File: src/rtl/gpr_wb_queue.sv
// gpr_wb_queue: writeback FIFO draining jal/datapath register writes onto the regfile port, with a bypass lookup.
module gpr_wb_queue #(
  parameter int DEPTH = 4,
  parameter int DW    = 32,
  parameter int AW    = 5
) (
  input  logic                   clk,
  input  logic                   rst,
  input  logic                   in_valid,
  output logic                   in_ready,
  input  logic [AW-1:0]          in_rd,
  input  logic [DW-1:0]          in_data,
  input  logic                   jal_valid,
  output logic                   jal_ready,
  input  logic [DW-1:0]          jal_addr,
  input  logic                   wr_stall,
  output logic [AW-1:0]          rw,
  output logic [DW-1:0]          busW,
  output logic                   regWrite,
  input  logic [AW-1:0]          q_ra,
  output logic                   q_hit,
  output logic [DW-1:0]          q_data,
  output logic [$clog2(DEPTH):0] count
);
  localparam int PW = $clog2(DEPTH);
  localparam int CW = PW + 1;
  logic [AW-1:0] rd_q [DEPTH];
  logic [DW-1:0] data_q [DEPTH];
  logic [PW-1:0] wr_ptr_q, rd_ptr_q;
  logic [CW-1:0] count_q, count_d;
  logic [AW-1:0] rw_q, enq_rd;
  logic [DW-1:0] busw_q, enq_data;
  logic          regwrite_q, full, push, deq;
  assign full      = count_q == CW'(DEPTH);
  assign jal_ready = !full;
  assign in_ready  = !full && !jal_valid;
  assign enq_rd    = jal_valid ? AW'(31) : in_rd;
  assign enq_data  = jal_valid ? jal_addr : in_data;
  // writes to r0 still complete the handshake but never occupy a slot
  assign push      = ((jal_valid && jal_ready) || (in_valid && in_ready)) && enq_rd != '0;
  assign deq       = count_q != '0 && !wr_stall;
  assign count_d   = count_q + CW'(push) - CW'(deq);
  always_ff @(posedge clk or negedge rst) begin
    if (!rst) begin
      wr_ptr_q   <= '0;
      rd_ptr_q   <= '0;
      count_q    <= '0;
      rw_q       <= '0;
      busw_q     <= '0;
      regwrite_q <= 1'b0;
    end else begin
      if (push) wr_ptr_q <= wr_ptr_q + 1'b1;
      if (deq) begin
        rd_ptr_q <= rd_ptr_q + 1'b1;
        rw_q     <= rd_q[rd_ptr_q];
        busw_q   <= data_q[rd_ptr_q];
      end
      regwrite_q <= deq;
      count_q    <= count_d;
    end
  end
  always_ff @(posedge clk) begin
    if (push) begin
      rd_q[wr_ptr_q]   <= enq_rd;
      data_q[wr_ptr_q] <= enq_data;
    end
  end
  // oldest-to-youngest scan so the newest matching entry wins; output register is lowest priority
  always_comb begin
    q_hit  = regwrite_q && rw_q == q_ra;
    q_data = q_hit ? busw_q : '0;
    for (int k = 0; k < DEPTH; k++) begin
      if (CW'(k) < count_q && rd_q[rd_ptr_q + PW'(k)] == q_ra) begin
        q_hit  = 1'b1;
        q_data = data_q[rd_ptr_q + PW'(k)];
      end
    end
    if (q_ra == '0) begin
      q_hit  = 1'b0;
      q_data = '0;
    end
  end
  assign rw       = rw_q;
  assign busW     = busw_q;
  assign regWrite = regwrite_q;
  assign count    = count_q;
endmodule

File: config.mk
export PLATFORM = asap7
export DESIGN_NAME = gpr_wb_queue
export DESIGN_NICKNAME = d
export VERILOG_FILES = /design/src/rtl/gpr_wb_queue.sv
export SDC_FILE = /design/constraint.sdc
export NUM_CORES = 1
export LEC_CHECK = 0
export ABC_CLOCK_PERIOD_IN_PS = 874
export BUFFER_PORTS_ARGS = -buffer_cell BUFx2_ASAP7_75t_R
export CORE_UTILIZATION = 60
export CORNER = WC
export CTS_CLUSTER_SIZE = 25
export DETAILED_ROUTE_END_ITERATION = 10
export PLACE_DENSITY = 0.89
export SKIP_LAST_GASP = 1
export SLEW_MARGIN = 40
export SYNTH_ARGS = -nofsm -noshare
export SYNTH_HDL_FRONTEND = slang
export SYNTH_SLANG_ARGS = --single-unit
File: constraint.sdc
# times in ps, capacitances in fF
create_clock -name clk -period 874 [get_ports clk]
set_input_delay 174.8 -clock clk [delete_from_list [all_inputs] [get_ports clk]]
set_output_delay 174.8 -clock clk [all_outputs]
set_load 10 [all_outputs]
File: asap7_excerpts/config.mk
# Some lines of asap7/config.mk
# A value set with ?= is a default, which the design's own settings replace.
export DONT_USE_CELLS          = *x1p*_ASAP7* *xp*_ASAP7*
export DONT_USE_CELLS          += SDF* ICG*
export PLACE_DENSITY ?= 0.60
export MIN_ROUTING_LAYER       ?= M2
export MIN_CLK_ROUTING_LAYER   ?= M4
export MAX_ROUTING_LAYER       ?= M7
File: asap7_excerpts/tech.lef
# Some lines of asap7/lef/asap7_tech_1x_201209.lef
LAYER M1
  TYPE ROUTING ;
  DIRECTION VERTICAL ;
  PITCH 0.036 ;
  WIDTH 0.018 ;
END M1
LAYER M2
  TYPE ROUTING ;
  DIRECTION HORIZONTAL ;
  WIDTH 0.018 ;
  PITCH 0.045 0.036 ;
END M2
LAYER M3
  TYPE ROUTING ;
  DIRECTION VERTICAL ;
  PITCH 0.036 ;
  WIDTH 0.018 ;
END M3
LAYER M4
  TYPE ROUTING ;
  DIRECTION HORIZONTAL ;
  PITCH 0.048 ;
  WIDTH 0.024 ;
END M4
LAYER M5
  TYPE ROUTING ;
  DIRECTION VERTICAL ;
  PITCH 0.048 ;
  WIDTH 0.024 ;
END M5
LAYER M6
  TYPE ROUTING ;
  DIRECTION HORIZONTAL ;
  PITCH 0.064 ;
  WIDTH 0.032 ;
END M6
LAYER M7
  TYPE ROUTING ;
  DIRECTION VERTICAL ;
  PITCH 0.064 ;
  WIDTH 0.032 ;
  TYPE ROUTING ;
  DIRECTION VERTICAL ;
END M7
# Some lines of asap7/lef/asap7sc7p5t_28_R_1x_220121a.lef
SITE asap7sc7p5t
  CLASS CORE ;
  SIZE 0.054 BY 0.270 ;
END asap7sc7p5t
File: asap7_excerpts/setRC.tcl
# Some lines of asap7/setRC.tcl
# Resistance in kohm and capacitance in fF, per um of wire. Final timing uses extracted values instead.
set_layer_rc -layer M2 -resistance 4.62311E-02 -capacitance 1.84542E-01
set_layer_rc -layer M3 -resistance 3.63251E-02 -capacitance 1.53955E-01
set_layer_rc -layer M4 -resistance 2.03083E-02 -capacitance 1.89434E-01
set_layer_rc -layer M5 -resistance 1.93005E-02 -capacitance 1.71593E-01
set_layer_rc -layer M6 -resistance 1.18619E-02 -capacitance 1.76146E-01
set_layer_rc -layer M7 -resistance 1.25311E-02 -capacitance 1.47030E-01
set_wire_rc -signal -resistance 3.23151E-02 -capacitance 1.73323E-01
set_wire_rc -clock -resistance 5.13971E-02 -capacitance 1.44549E-01
File: asap7_excerpts/cells.lib
/* Excerpt of the cell library that the flow read, with its values unchanged. Cells: for some kinds
   of gate, the type with the most total area after synthesis of the first run. Some cells of the
   worst setup path after layout of the first run are included. Some of that path's arcs have their
   delay table, with only the index points near the path's slews and loads. Of an arc's conditions,
   only those that set its delay on the path are kept. The other tables are samples, cut to their
   first index points. Units and nominal conditions, the same in each file, are given once. Other
   cells, attributes and tables are omitted. */
/* asap7/lib/NLDM/asap7sc7p5t_AO_RVT_SS_nldm_211120.lib.gz */
library (asap7sc7p5t_AO_RVT_SS_nldm_211120) {
  delay_model : table_lookup;
  capacitive_load_unit (1,ff);
  leakage_power_unit : "1pW";
  time_unit : "1ps";
  voltage_unit : "1V";
  nom_temperature : 100;
  nom_voltage : 0.63;
  operating_conditions (PVT_0P63V_100C) {
    process : 1;
    temperature : 100;
    voltage : 0.63;
  }
  lu_table_template (delay_template_7x7_x1) {
    variable_1 : input_net_transition;
    variable_2 : total_output_net_capacitance;
  }
  cell (AO22x1_ASAP7_75t_R) {
    area : 0.13122;
    pin (Y) {
      direction : output;
      function : "(A1 * A2) + (B1 * B2)";
      timing () {
        related_pin : "B1";
        timing_sense : positive_unate;
        timing_type : combinational;
        when : "(!A1 * A2 * B2)";
        cell_fall (delay_template_7x7_x1) {
          index_1 ("40, 80, 160");
          index_2 ("0.72, 1.44, 2.88");
          values ( \
            "47.8539, 52.953, 61.3617", \
            "58.5757, 63.8016, 72.3839", \
            "73.2411, 78.7312, 87.6876" \
          );
        }
      }
    }
    pin (A1) {
      direction : input;
      capacitance : 0.347415;
      rise_capacitance : 0.347415;
      fall_capacitance : 0.346017;
    }
    pin (A2) {
      direction : input;
      capacitance : 0.380679;
      rise_capacitance : 0.378304;
      fall_capacitance : 0.380679;
    }
    pin (B1) {
      direction : input;
      capacitance : 0.36981;
      rise_capacitance : 0.36981;
      fall_capacitance : 0.365026;
    }
    pin (B2) {
      direction : input;
      capacitance : 0.395381;
      rise_capacitance : 0.395381;
      fall_capacitance : 0.395198;
    }
  }
  cell (AOI21x1_ASAP7_75t_R) {
    area : 0.11664;
    leakage_power () {
      value : 1808.77;
    }
    pin (Y) {
      direction : output;
      function : "(!A1 * !B) + (!A2 * !B)";
    }
    pin (A1) {
      direction : input;
      capacitance : 1.02945;
      rise_capacitance : 1.02081;
      fall_capacitance : 1.02945;
    }
    pin (A2) {
      direction : input;
      capacitance : 0.885352;
      rise_capacitance : 0.885352;
      fall_capacitance : 0.883103;
    }
    pin (B) {
      direction : input;
      capacitance : 1.06635;
      rise_capacitance : 1.06635;
      fall_capacitance : 1.06424;
    }
  }
}
/* asap7/lib/NLDM/asap7sc7p5t_INVBUF_RVT_SS_nldm_220122.lib.gz */
library (asap7sc7p5t_INVBUF_RVT_SS_nldm_211120) {
  lu_table_template (delay_template_7x7_x1) {
    variable_1 : input_net_transition;
    variable_2 : total_output_net_capacitance;
  }
  cell (BUFx12f_ASAP7_75t_R) {
    area : 0.26244;
    pin (Y) {
      direction : output;
      function : "A";
      timing () {
        related_pin : "A";
        timing_sense : positive_unate;
        timing_type : combinational;
        cell_fall (delay_template_7x7_x1) {
          index_1 ("40, 80, 160");
          index_2 ("23.04, 46.08");
          values ( \
            "45.3064, 55.5714", \
            "55.7432, 66.1975", \
            "69.7302, 80.5908" \
          );
        }
      }
    }
    pin (A) {
      direction : input;
      capacitance : 2.17579;
      rise_capacitance : 2.17579;
      fall_capacitance : 2.17482;
    }
  }
}
/* asap7/lib/NLDM/asap7sc7p5t_OA_RVT_SS_nldm_211120.lib.gz */
library (asap7sc7p5t_OA_RVT_SS_nldm_211120) {
  lu_table_template (delay_template_7x7_x1) {
    variable_1 : input_net_transition;
    variable_2 : total_output_net_capacitance;
  }
  power_lut_template (power_template_7x7_x1) {
    variable_1 : input_transition_time;
    variable_2 : total_output_net_capacitance;
  }
  cell (OA21x2_ASAP7_75t_R) {
    area : 0.10206;
    leakage_power () {
      value : 2495.68;
    }
    pin (Y) {
      direction : output;
      function : "(A1 * B) + (A2 * B)";
      timing () {
        related_pin : "B";
        timing_sense : positive_unate;
        timing_type : combinational;
        when : "(A1 * !A2)";
        cell_rise (delay_template_7x7_x1) {
          index_1 ("40, 80");
          index_2 ("1.44, 2.88");
          values ( \
            "40.1875, 45.9779", \
            "48.4416, 54.4008" \
          );
        }
      }
      internal_power () {
        related_pin : "B";
        when : "(!A1 * A2)";
        rise_power (power_template_7x7_x1) {
          index_1 ("5, 10, 20");
          index_2 ("1.44, 2.88");
          values ( \
            "0.137654, 0.143701", \
            "0.135728, 0.141562", \
            "0.132475, 0.137758" \
          );
        }
      }
    }
    pin (A1) {
      direction : input;
      capacitance : 0.513005;
      rise_capacitance : 0.508331;
      fall_capacitance : 0.513005;
    }
    pin (A2) {
      direction : input;
      capacitance : 0.542924;
      rise_capacitance : 0.542924;
      fall_capacitance : 0.542145;
    }
    pin (B) {
      direction : input;
      capacitance : 0.531608;
      rise_capacitance : 0.531608;
      fall_capacitance : 0.525547;
    }
  }
}
/* asap7/lib/NLDM/asap7sc7p5t_SEQ_RVT_SS_nldm_220123.lib */
library (asap7sc7p5t_SEQ_RVT_SS_nldm_220123) {
  power_lut_template (passive_power_template_7x1) {
    variable_1 : input_transition_time;
  }
  cell (DFFHQNx1_ASAP7_75t_R) {
    area : 0.2916;
    leakage_power () {
      value : 3148.24;
    }
    pin (QN) {
      direction : output;
      function : "IQN";
    }
    pin (CLK) {
      direction : input;
      capacitance : 0.446638;
      rise_capacitance : 0.446567;
      fall_capacitance : 0.446638;
      internal_power () {
        when : "(!D * !QN)";
        fall_power (passive_power_template_7x1) {
          index_1 ("5, 10, 20");
          values ( \
            "0.451302, 0.449199, 0.445102" \
          );
        }
      }
    }
    pin (D) {
      direction : input;
      capacitance : 0.524726;
      rise_capacitance : 0.524726;
      fall_capacitance : 0.518657;
    }
    ff (IQN,IQNN) {
      clocked_on : "CLK";
      next_state : "!D";
    }
  }
}
/* asap7/lib/NLDM/asap7sc7p5t_SIMPLE_RVT_SS_nldm_211120.lib.gz */
library (asap7sc7p5t_SIMPLE_RVT_SS_nldm_211120) {
  lu_table_template (delay_template_7x7_x1) {
    variable_1 : input_net_transition;
    variable_2 : total_output_net_capacitance;
  }
  cell (AND2x2_ASAP7_75t_R) {
    area : 0.08748;
    pin (Y) {
      direction : output;
      function : "(A * B)";
      timing () {
        related_pin : "A";
        timing_sense : positive_unate;
        timing_type : combinational;
        cell_rise (delay_template_7x7_x1) {
          index_1 ("20, 40, 80");
          index_2 ("1.44, 2.88, 5.76");
          values ( \
            "32.3821, 38.0424, 48.0519", \
            "37.2507, 42.8406, 52.8431", \
            "44.7784, 50.621, 60.8046" \
          );
        }
      }
    }
    pin (A) {
      direction : input;
      capacitance : 0.447496;
      rise_capacitance : 0.447496;
      fall_capacitance : 0.437154;
    }
    pin (B) {
      direction : input;
      capacitance : 0.490388;
      rise_capacitance : 0.489888;
      fall_capacitance : 0.490388;
    }
  }
  cell (NAND2x1_ASAP7_75t_R) {
    area : 0.08748;
    leakage_power () {
      value : 1019.9;
    }
    pin (Y) {
      direction : output;
      function : "(!A) + (!B)";
    }
    pin (A) {
      direction : input;
      capacitance : 0.924899;
      rise_capacitance : 0.924899;
      fall_capacitance : 0.89242;
    }
    pin (B) {
      direction : input;
      capacitance : 0.924444;
      rise_capacitance : 0.924352;
      fall_capacitance : 0.924444;
    }
  }
  cell (NAND3x1_ASAP7_75t_R) {
    area : 0.16038;
    pin (Y) {
      direction : output;
      function : "(!A) + (!B) + (!C)";
      timing () {
        related_pin : "B";
        timing_sense : negative_unate;
        timing_type : combinational;
        cell_rise (delay_template_7x7_x1) {
          index_1 ("40, 80, 160, 320");
          index_2 ("0.72, 1.44, 2.88");
          values ( \
            "29.8894, 35.0387, 44.4757", \
            "40.4237, 47.2895, 58.9992", \
            "55.1163, 64.6572, 80.6851", \
            "77.0123, 89.8436, 110.815" \
          );
        }
      }
    }
    pin (A) {
      direction : input;
      capacitance : 1.2053;
      rise_capacitance : 1.2042;
      fall_capacitance : 1.2053;
    }
    pin (B) {
      direction : input;
      capacitance : 1.17111;
      rise_capacitance : 1.17111;
      fall_capacitance : 1.12726;
    }
    pin (C) {
      direction : input;
      capacitance : 1.11928;
      rise_capacitance : 1.11928;
      fall_capacitance : 1.06684;
    }
  }
  cell (OR4x2_ASAP7_75t_R) {
    area : 0.11664;
    pin (Y) {
      direction : output;
      function : "(A) + (B) + (C) + (D)";
      timing () {
        related_pin : "D";
        timing_sense : positive_unate;
        timing_type : combinational;
        cell_fall (delay_template_7x7_x1) {
          index_1 ("10, 20, 40");
          index_2 ("5.76, 11.52, 23.04");
          values ( \
            "90.3774, 108.695, 139.78", \
            "92.2387, 110.545, 141.662", \
            "95.3649, 113.635, 144.793" \
          );
        }
      }
    }
    pin (A) {
      direction : input;
      capacitance : 0.552405;
      rise_capacitance : 0.552405;
      fall_capacitance : 0.549539;
    }
    pin (B) {
      direction : input;
      capacitance : 0.507768;
      rise_capacitance : 0.502004;
      fall_capacitance : 0.507768;
    }
    pin (C) {
      direction : input;
      capacitance : 0.505396;
      rise_capacitance : 0.498599;
      fall_capacitance : 0.505396;
    }
    pin (D) {
      direction : input;
      capacitance : 0.523285;
      rise_capacitance : 0.51394;
      fall_capacitance : 0.523285;
    }
  }
}
; ---- The excerpt's cells in the synthesized netlist of the first run
[synth_cell_usage]
columns = cell, n, total_area_um2
row1 = DFFHQNx1, 148, 43.157
row2 = OA21x2, 254, 25.923
row3 = NAND2x1, 228, 19.945
row4 = AOI21x1, 132, 15.396
row5 = AND2x2, 174, 15.222
row6 = NAND3x1, 36, 5.774
row7 = BUFx12f, 3, 0.787
row8 = AO22x1, 4, 0.525
row9 = other types (32), 764, 84.695
row10 = all cells, 1743, 211.425

; ---- Slew, load and delay along the final worst setup path of the first run
; With extracted wires. A load is pins plus wire; the timer also models wire resistance, so a delay can differ from the table's value at that load.
[layout_launch]
kind = flip-flop to output port
launch_clk_at_ps = 129.1
[layout_arcs]
columns = cell, pins, edges, input_wire_delay_ps, input_transition_ps, output_load_fF, arc_delay_ps, out_arrival_ps
row1 = DFFASRHQNx1, CLK to QN, rise to rise, 0.0, 27.3, 1.83, 95.3, 224.4
row2 = BUFx6f, A to Y, rise to rise, 0.1, 47.6, 13.69, 45.3, 269.9
row3 = BUFx2, A to Y, rise to rise, 3.4, 43.2, 3.81, 45.8, 319.0
row4 = AND2x2, A to Y, rise to rise, 0.3, 34.2, 1.18, 34.8, 354.1
row5 = AOI21x1, B to Y, rise to fall, 0.1, 16.9, 3.70, 24.3, 378.5
row6 = AO22x1, B1 to Y, fall to fall, 0.4, 50.1, 1.15, 53.6, 432.5
row7 = OR4x1, B to Y, fall to fall, 0.2, 22.3, 1.37, 62.3, 494.9
row8 = OR4x2, D to Y, fall to fall, 0.3, 30.5, 6.31, 95.3, 590.6
row9 = BUFx12f, A to Y, fall to fall, 0.4, 54.7, 33.50, 44.5, 635.5
row10 = NAND3x1, B to Y, fall to rise, 22.7, 81.4, 0.70, 40.5, 698.7
row11 = OA21x2, B to Y, rise to rise, 0.1, 40.6, 0.98, 38.5, 737.2
row12 = AOI21x1, A2 to Y, rise to fall, 0.1, 18.1, 1.06, 15.7, 753.1
row13 = BUFx4f, A to Y, fall to fall, 0.1, 45.8, 10.34, 49.9, 803.0
[layout_capture]
t_arrival_ps = 804.7
required_ps = 699.2
path_slack_ps = -105.5

==> impl_results.md, run 1 <==
- Status: complete, but fails checks
- Failing checks: negative setup slack
- Vias: 16500
- Drt first pass iters: 4
- Worst setup SP type: flop
- Chip height: 20.8 um
- Number of global-route vias before repair: 15300
- Htree depth: 4
- Unrepaired setup endpoints after global routing: true
- Worst EP required: 699 ps
- Hold_buf cts: 0
- CP arrival: 805 ps
- Max-cap violations: 0
- Register bit total from synthesis: 193
- Clk sinks: 193
- Slew Limit Headroom: 40.1%
- Ranking of synthesized cells by area: DFFHQNx1 20%, OA21x2 12%, NAND2x1 9.4%, DFFASRHQNx1 8.1%, AOI21x1 7.3%
- Area leader, netlist: DFFHQNx1
- Worst hold slack: 41.7 ps
- Synth cell types: 40
- Io pins: 155
- Post-synth top flop: DFFHQNx1
- Root buf cell: BUFx4
- Worst skew pair latency: 132 ps
- Syn_area_per_cell: 0.121 sq um
- Antenna viol nets, final: 0
- GR Util All Layers: 13.5%
- Share of cells above drive strength 1: 47.0%
- Crit-path max FO: 32
- Net total in the final layout: 1972
- Initial DRC Count: 385
- CTS buffer count: 17
- Final period util: 112%
- Crit Path Class: flop to output pin
- Vias per std cell: 8.07
- Ys async rst share: 23.3%
- Mapped Area: 211 sq um
- Port Buffers: 154
- Multi-input logic area: 133 sq um
- Die Wd: 20.8 um
- # fillers: 1648
- Final Hold Vio Count: 0
- Synthesized instance count: 1743
- Clk buf depth: 2
- Reg clk slew, reported paths: 30 ps
- First-pass GRT wire length: 7600 um
- Remaining global-route overflow: 0
- Peak VDD IR: 3050 uV
- DP HPWL: 3380 um
- Final setup margin: -105 ps
- Core Rows: 69
- Max-slew violation count: 0
- Hold Path Class: primary input to asynchronous set/reset pin
- Core area: 349 sq um
- Max Freq: 1020 MHz
- Largest net degree at the start of global routing: 77
- CTS tree: done
- DRC viols: 0
- Register area share after synthesis: 28.5%
- Layout Cells excl Fill: 2043
- Tmin final: 979 ps
- Setup crit end kind: output pin
- Worst Clk Skew: 11.3 ps
- Wirelength, routed: 4840 um
- Least-Margin Pin Slew: 192 ps
- Gp weighted congestion: 0.577
- Die area: 431 sq um
- Synth-to-layout area growth: 11.7%
- LEAKAGE: 2890 nW
- Storage cell area: 60.2 sq um
- # diodes: 0
- Power per Cell Area: 8700 nW/um^2
- Synthesis Warnings: 1
- Initial Util: 60.6%
- Setup violators final: 33
- Placed cell count: 1996
- Drt wl/cell: 2.37 um
- Fin util: 67.6%
- Register-to-register setup slack: 285 ps
- Top cell type's share of synthesized area: 20.4%
-- worst paths after layout --
| check | endpoint | from | depth (start not counted) |
|---|---|---|---|
| min in group clk | data_q[2][18] | data_q[2][18] | 2 |
| worst min register to register | data_q[2][18] | data_q[2][18] | 2 |
| worst max register to register | data_q[3][14] | count[1] | 9 |
| worst min-delay path | count[2] | rst | 1 |
| max in group asynchronous | busW[13] | rst | 3 |
| worst max-delay path | q_data[12] | rd_ptr_q[0] | 12 |
-- logic make-up (layout without fill, tap and decap cells) --
group	count (synthesis)	count (layout)	share of synthesized area, %
other	1	45	0.0207
AO/OA/AOI/OAI	714	714	37.8
flip-flops	193	193	28.5
XOR/XNOR	21	21	1.59
buffers and inverters	287	405	8.78
adder cells (fa/ha/maj)	1	1	0.0965
AND/OR/NAND/NOR	526	526	23.2
-- cell usage after synthesis (8+ instances only) --
library cell,number
OR2x2,11
OA221x2,32
NOR2x1,8
NAND2x1,228
OAI21x1,14
DFFHQNx1,148
OA211x2,113
AOI21x1,132
AO21x1,148
XNOR2x2,19
OR3x1,48
NAND3x1,36
DFFASRHQNx1,45
INVx1,129
BUFx3,16
OA21x2,254
AND2x2,174
BUFx2,130
-- cell usage in the layout, fill, tap and decap left out, types with 8 or more instances in the layout --
cell	instances
OA21x2	254
NAND2x1	228
AND2x2	174
BUFx2	152
DFFHQNx1	148
AO21x1	147
AOI21x1	132
INVx1	125
OA211x2	113
OR3x1	48
DFFASRHQNx1	45
TIEHIx1	45
BUFx6f	41
NAND3x1	36
OA221x2	32
XNOR2x2	19
BUFx10	18
BUFx4f	16
OAI21x1	14
BUFx3	14
OR2x2	11
NOR2x1	8
-- through the flow --
step           worst slack, ps  setup TNS (ps)  instance area, sq um  power (mW)
2_1_floorplan             27.4               0                   213        1.66
4_1_cts                  -91.0           -2795                   235        2.03
6_report                  -105           -3123                   236        2.05
3_3_place_gp              16.7               0                   221        1.77
5_1_grt                   -124           -3744                   236        2.12
3_5_place_dp              8.06               0                   225        1.82
-- critical path: stages, from the launching register on --
cell         delay (ps)
DFFASRHQNx1          95
BUFx6f               45
BUFx2                46
AND2x2               35
AOI21x1              24
AO22x1               54
OR4x1                62
OR4x2                95
BUFx12f              45
NAND3x1              40
OA21x2               38
AOI21x1              16
BUFx4f               50
-- sequential cells by signal, summed over array words and instances (netlist names) --
signal / flops
busW: 32
rd_q: 20
count: 3
rd_ptr_q: 2
regWrite: 1
wr_ptr_q: 2
rw: 5
data_q: 128
-- what timing repair did --
item	CTS	global route
cloned	2	0
gates resized for setup	83	23
endpoints found under the setup margin	33	33
setup buffers	9	0
-- metal layers --
layer	routed length [um]	vias up	global-route usage, %
M1	-	6236	-
M2	1590	8969	29.3
M3	2520	1133	29.8
M4	585	146	2.93
M5	147	0	3.15
M6	0	0	0
M7	0	-	0
-- layout make-up --
class,count,area share [%]
clock buffer,22,2.06
clock inverter,10,0.679
inverter,129,2.46
multi-input combinational,1262,56.2
sequential,193,25.5
tap,138,1.70
tie,45,0.833
timing repair buffer,244,10.6
-- power by group --
group | switching (mW) | internal (mW) | leakage (nW)
sequential | 0.0905 | 0.395 | 600
clock | 0.0826 | 0.0983 | 119
combinational | 0.739 | 0.647 | 2170
Power figures use the tool's default switching activity.
==> inputs of run 2 (changes only) <==
Settings changed: ABC_CLOCK_PERIOD_IN_PS 874 to not set.
Clock period 874 ps to 1180 ps, I/O delays scaled along.
==> impl_results.md, run 2 (synthesis results as in run 1) <==
- Peak VDD IR: 2580 uV
- Max-cap violations: 0
- Worst setup SP type: flop
- Clk sinks: 193
- Crit Path Class: flop to output pin
- Status: completed
- Max Freq: 867 MHz
- Htree depth: 4
- Clk buf depth: 2
- Largest register FFs: 128
- Worst skew pair latency: 132 ps
- DP HPWL: 3270 um
- Hold Path Class: flop to flop
- LEAKAGE: 2780 nW
- First-pass GRT wire length: 7410 um
- Port Buffers: 154
- Gp weighted congestion: 0.603
- Initial Util: 60.6%
- Pre-CTS WS: 120 ps
- CTS buffer count: 17
- Drt wl/cell: 2.38 um
- Power per Cell Area: 6430 nW/um^2
- Die area: 431 sq um
- Worst EP required: 944 ps
- Synth-to-layout area growth: 10.5%
- Chip height: 20.8 um
- Antenna viol nets, final: 0
- Largest Register: data_q
- Remaining global-route overflow: 0
- Slew Limit Headroom: 43.1%
- Least-Margin Pin Slew: 182 ps
- Core area: 349 sq um
- Largest net degree at the start of global routing: 140
- CTS tree: done
- Setup crit end kind: output pin
- Final period util: 97.7%
- Vias per std cell: 8.06
- Setup violators final: 0
- Wirelength, routed: 4820 um
- # diodes: 0
- Tmin final: 1153 ps
- CP arrival: 917 ps
- Die Wd: 20.8 um
- Max-slew violation count: 0
- DRC viols: 0
- Reg clk slew, reported paths: 28 ps
- Crit-path max FO: 47
- Worst Clk Skew: 9.62 ps
- Final Hold Vio Count: 0
- Share of cells above drive strength 1: 46.3%
- Drt first pass iters: 4
- GR Util All Layers: 13.2%
- Core Rows: 69
- Most frequent cells in the layout: 254 x OA21x2, 228 x NAND2x1, 174 x AND2x2
- Unrepaired setup endpoints after global routing: false
- Final setup margin: 27.0 ps
- Root buf cell: BUFx4
- Net total in the final layout: 1955
- Setup_tns: 0 ps
- Io pins: 155
- Most common cell after layout, fill and taps aside: OA21x2
- Vias: 16300
- Number of global-route vias before repair: 14900
- Initial DRC Count: 328
==> run 2: changes by cell type in the layout (fill, tap and decap cells not counted), sizes merged <==
| cell | change |
|---|---|
| INV | -1 |
| CKINVDC | +2 |
| BUF | -18 |
==> run 2: cell type report <==
type	count	area, sq um
fillers	1588	115
inverters	129	5.77
repair buffers	227	22.2
well taps	138	4.02
tie cells	45	1.97
flip-flops and latches	193	60.2
multi-input cells	1262	133
clock buffers	21	4.65
clock inverters	11	2.22
==> run 2: critical path: stages, from the launching register on <==
cell,delay (ps)
DFFASRHQNx1,116
BUFx6f,54
BUFx16f,47
OA211x2,68
OR3x1,53
AO22x1,42
OR4x1,95
BUFx6f,63
OA221x2,69
OR3x1,48
AOI21x1,23
BUFx2,69
==> run 2: report_power, final <==
group	internal, mW	switching (mW)
logic	0.462	0.543
clock network	0.0710	0.0629
registers	0.292	0.0680
total	0.825	0.674
==> run 2: timing repair <==
item	CTS	global route
pin swaps	0	0
resized for setup	1	3
setup buffers	0	2
endpoints found under the setup margin	30	31
hold buffers	0	0
==> run 2: worst paths after layout <==
check | from | to | slack (ps) | depth (start not counted)
min in group asynchronous | rst | busW[31] | 129 | 1
hold reg to reg | data_q[2][6] | data_q[2][6] | 103 | 2
hold / removal | data_q[2][6] | data_q[2][6] | 103 | 2
setup reg to reg | count[2] | count[2] | 521 | 8
setup / recovery | rd_ptr_q[1] | q_data[28] | 27 | 11
max in group asynchronous | rst | busW[7] | 835 | 4
==> run 2: through the flow <==
| stage | power, mW | cells | area (sq um) | hold slack, ps | utilization [%] |
|---|---|---|---|---|---|
| detailed placement | 1.33 | 1970 | 221 | 102 | 63.4 |
| CTS | 1.46 | 2002 | 228 | 103 | 65.4 |
| global placement | 1.30 | 1957 | 219 | 101 | 62.7 |
| finish | 1.50 | 2026 | 234 | 103 | 66.9 |
| floorplan | 1.23 | 1787 | 213 | 98.0 | - |
| global route | 1.55 | 2026 | 234 | 106 | 66.9 |
==> run 2: layer usage <==
layer	vias up	routed length (um)	track usage (%)
M7	-	0	0
M6	0	0	0
M5	0	176	3.37
M4	169	593	2.87
M3	1192	2530	29.2
M2	8765	1520	28.3
M1	6202	-	-
==> inputs of run 3 (changes only) <==
Settings changed: CORE_UTILIZATION 60 to 56, PLACE_DENSITY 0.89 to 0.85.
==> impl_results.md, run 3 (synthesis results as in run 1) <==
- Drt first pass iters: 4
- Crit-path leading delay family: buffers and inverters
- DP HPWL: 3360 um
- Die area: 459 sq um
- Worst EP required: 944 ps
- Crit-path max FO: 76
- Largest Register: data_q
- Vias per std cell: 7.95
- Final Hold Vio Count: 0
- Gp weighted congestion: 0.587
- Core area: 372 sq um
- # diodes: 0
- Worst Clk Skew: 9.79 ps
- Hold Path Class: flop to flop
- Most frequent cells in the layout: 254 x OA21x2, 228 x NAND2x1, 174 x AND2x2
- LEAKAGE: 2810 nW
- Critical path's slowest cell: DFFASRHQNx1
- First-pass GRT wire length: 7360 um
- Crit-path max cell delay: 104 ps
- CTS tree: done
- M4 wire length: 432 um
- Most frequent CP cell: BUFx12
- Net total in the final layout: 1955
- GR Util All Layers: 12.3%
- Setup violators final: 0
- Setup crit end kind: output pin
- Clk buf depth: 2
- Max-slew violation count: 0
- # fillers: 1851
- Htree depth: 4
- Drt wl/cell: 2.33 um
- Largest net degree at the start of global routing: 134
- Vias: 16100
- Initial DRC Count: 328
- Core Rows: 71
- DR WL M3: 2480 um
- Reg clk slew, reported paths: 30 ps
- Number of global-route vias before repair: 14800
- Largest register FFs: 128
- Power per Cell Area: 6460 nW/um^2
- Slew Limit Headroom: 39.1%
- Peak VDD IR: 2090 uV
- Remaining global-route overflow: 0
- Crit Path Class: flop to output pin
- Die Wd: 21.4 um
- Io pins: 155
- CP arrival: 932 ps
- Worst setup SP type: flop
- Most common cell after layout, fill and taps aside: OA21x2
- Max Freq: 856 MHz
- Final period util: 99.0%
- Least-Margin Pin Slew: 195 ps
- Worst skew pair latency: 131 ps
- Worst hold slack: 101 ps
- Synth-to-layout area growth: 10.9%
- Wirelength, routed: 4720 um
- Clk sinks: 193
- Antenna viol nets, final: 0
- DRC viols: 0
- Status: completed
- Tmin final: 1168 ps
- Share of cells above drive strength 1: 46.4%
- Buf/Inv on CP: 5
- Crit path cell chain: BUFx10 > AND2x2 > AO21x1 > AO22x1 > OR4x1 > OR4x2 > BUFx3 > BUFx12 > BUFx12 > NAND3x1 > OA21x2 > AOI21x1 > BUFx2
- Initial Util: 56.9%
- Max-cap violations: 0
- CTS buffer count: 17
- Chip height: 21.4 um
- Root buf cell: BUFx4
- Port Buffers: 154
- Routed length on M2: 1680 um
- Setup_tns: 0 ps
-- run 3: changes by cell type in the layout (fill, tap and decap cells not counted), sizes merged --
cell     previous run  this run
CKINVDC             5         2
BUF               248       252
INV               135       134
-- run 3: timing repair --
action	4_1_cts	5_1_grt
setup endpoints to repair	0	32
setup buffers	0	2
hold buffers	0	0
gates resized for setup	0	5
-- run 3: metal layers --
| metal | global-route usage [%] | share of wire, % | vias up |
|---|---|---|---|
| M1 | - | - | 6202 |
| M2 | 27.1 | 36 | 8837 |
| M3 | 27.1 | 52 | 968 |
| M4 | 2.36 | 9.1 | 129 |
| M5 | 2.76 | 2.8 | 0 |
| M6 | 0 | 0 | 0 |
| M7 | 0 | 0 | - |
-- run 3: metrics by stage --
step	power (mW)	cells	instance area (sq um)	worst slack (ps)	util (%)
2_1_floorplan	1.23	1787	213	211	-
4_1_cts	1.50	2014	231	1.02	62.2
3_3_place_gp	1.30	1955	219	118	58.9
5_1_grt	1.56	2030	234	-1.46	63.1
6_report	1.51	2030	234	11.5	63.1
3_5_place_dp	1.35	1982	224	123	60.3
-- run 3: where the power goes --
part           leakage [nW]  switching, mW  internal, mW
clock                   137         0.0602        0.0856
combinational          2070          0.539         0.467
sequential              600         0.0674         0.292
-- run 3: cell type report --
class                           instances  area (sq um)  area share [%]
Tie cell                               45          1.97           0.840
Clock buffer                           25          5.80            2.48
Clock inverter                          7          1.17           0.498
Tap cell                              142          4.14            1.77
Multi-Input combinational cell       1262           133            56.6
Sequential cell                       193          60.2            25.7
Inverter                              129          5.79            2.47
Timing Repair Buffer                  227          22.7            9.70
-- run 3: path summary, 6_finish.rpt --
| check | to | slack, ps | cells after the start | from |
|---|---|---|---|---|
| min in group asynchronous | count[1] | 106 | 1 | rst |
| hold reg to reg | data_q[3][30] | 101 | 2 | data_q[3][30] |
| max in group asynchronous | busW[16] | 992 | 2 | rst |
| setup reg to reg | data_q[3][27] | 591 | 9 | count[1] |
| hold / removal | data_q[3][30] | 101 | 2 | data_q[3][30] |
| setup / recovery | q_data[14] | 12 | 13 | rd_ptr_q[0] |
-- run 3: tightest hold or removal path, cell delays in order (launching register included) --
cell and delay (ps):
DFFHQNx1 84, NAND2x1 17, OA21x2 24
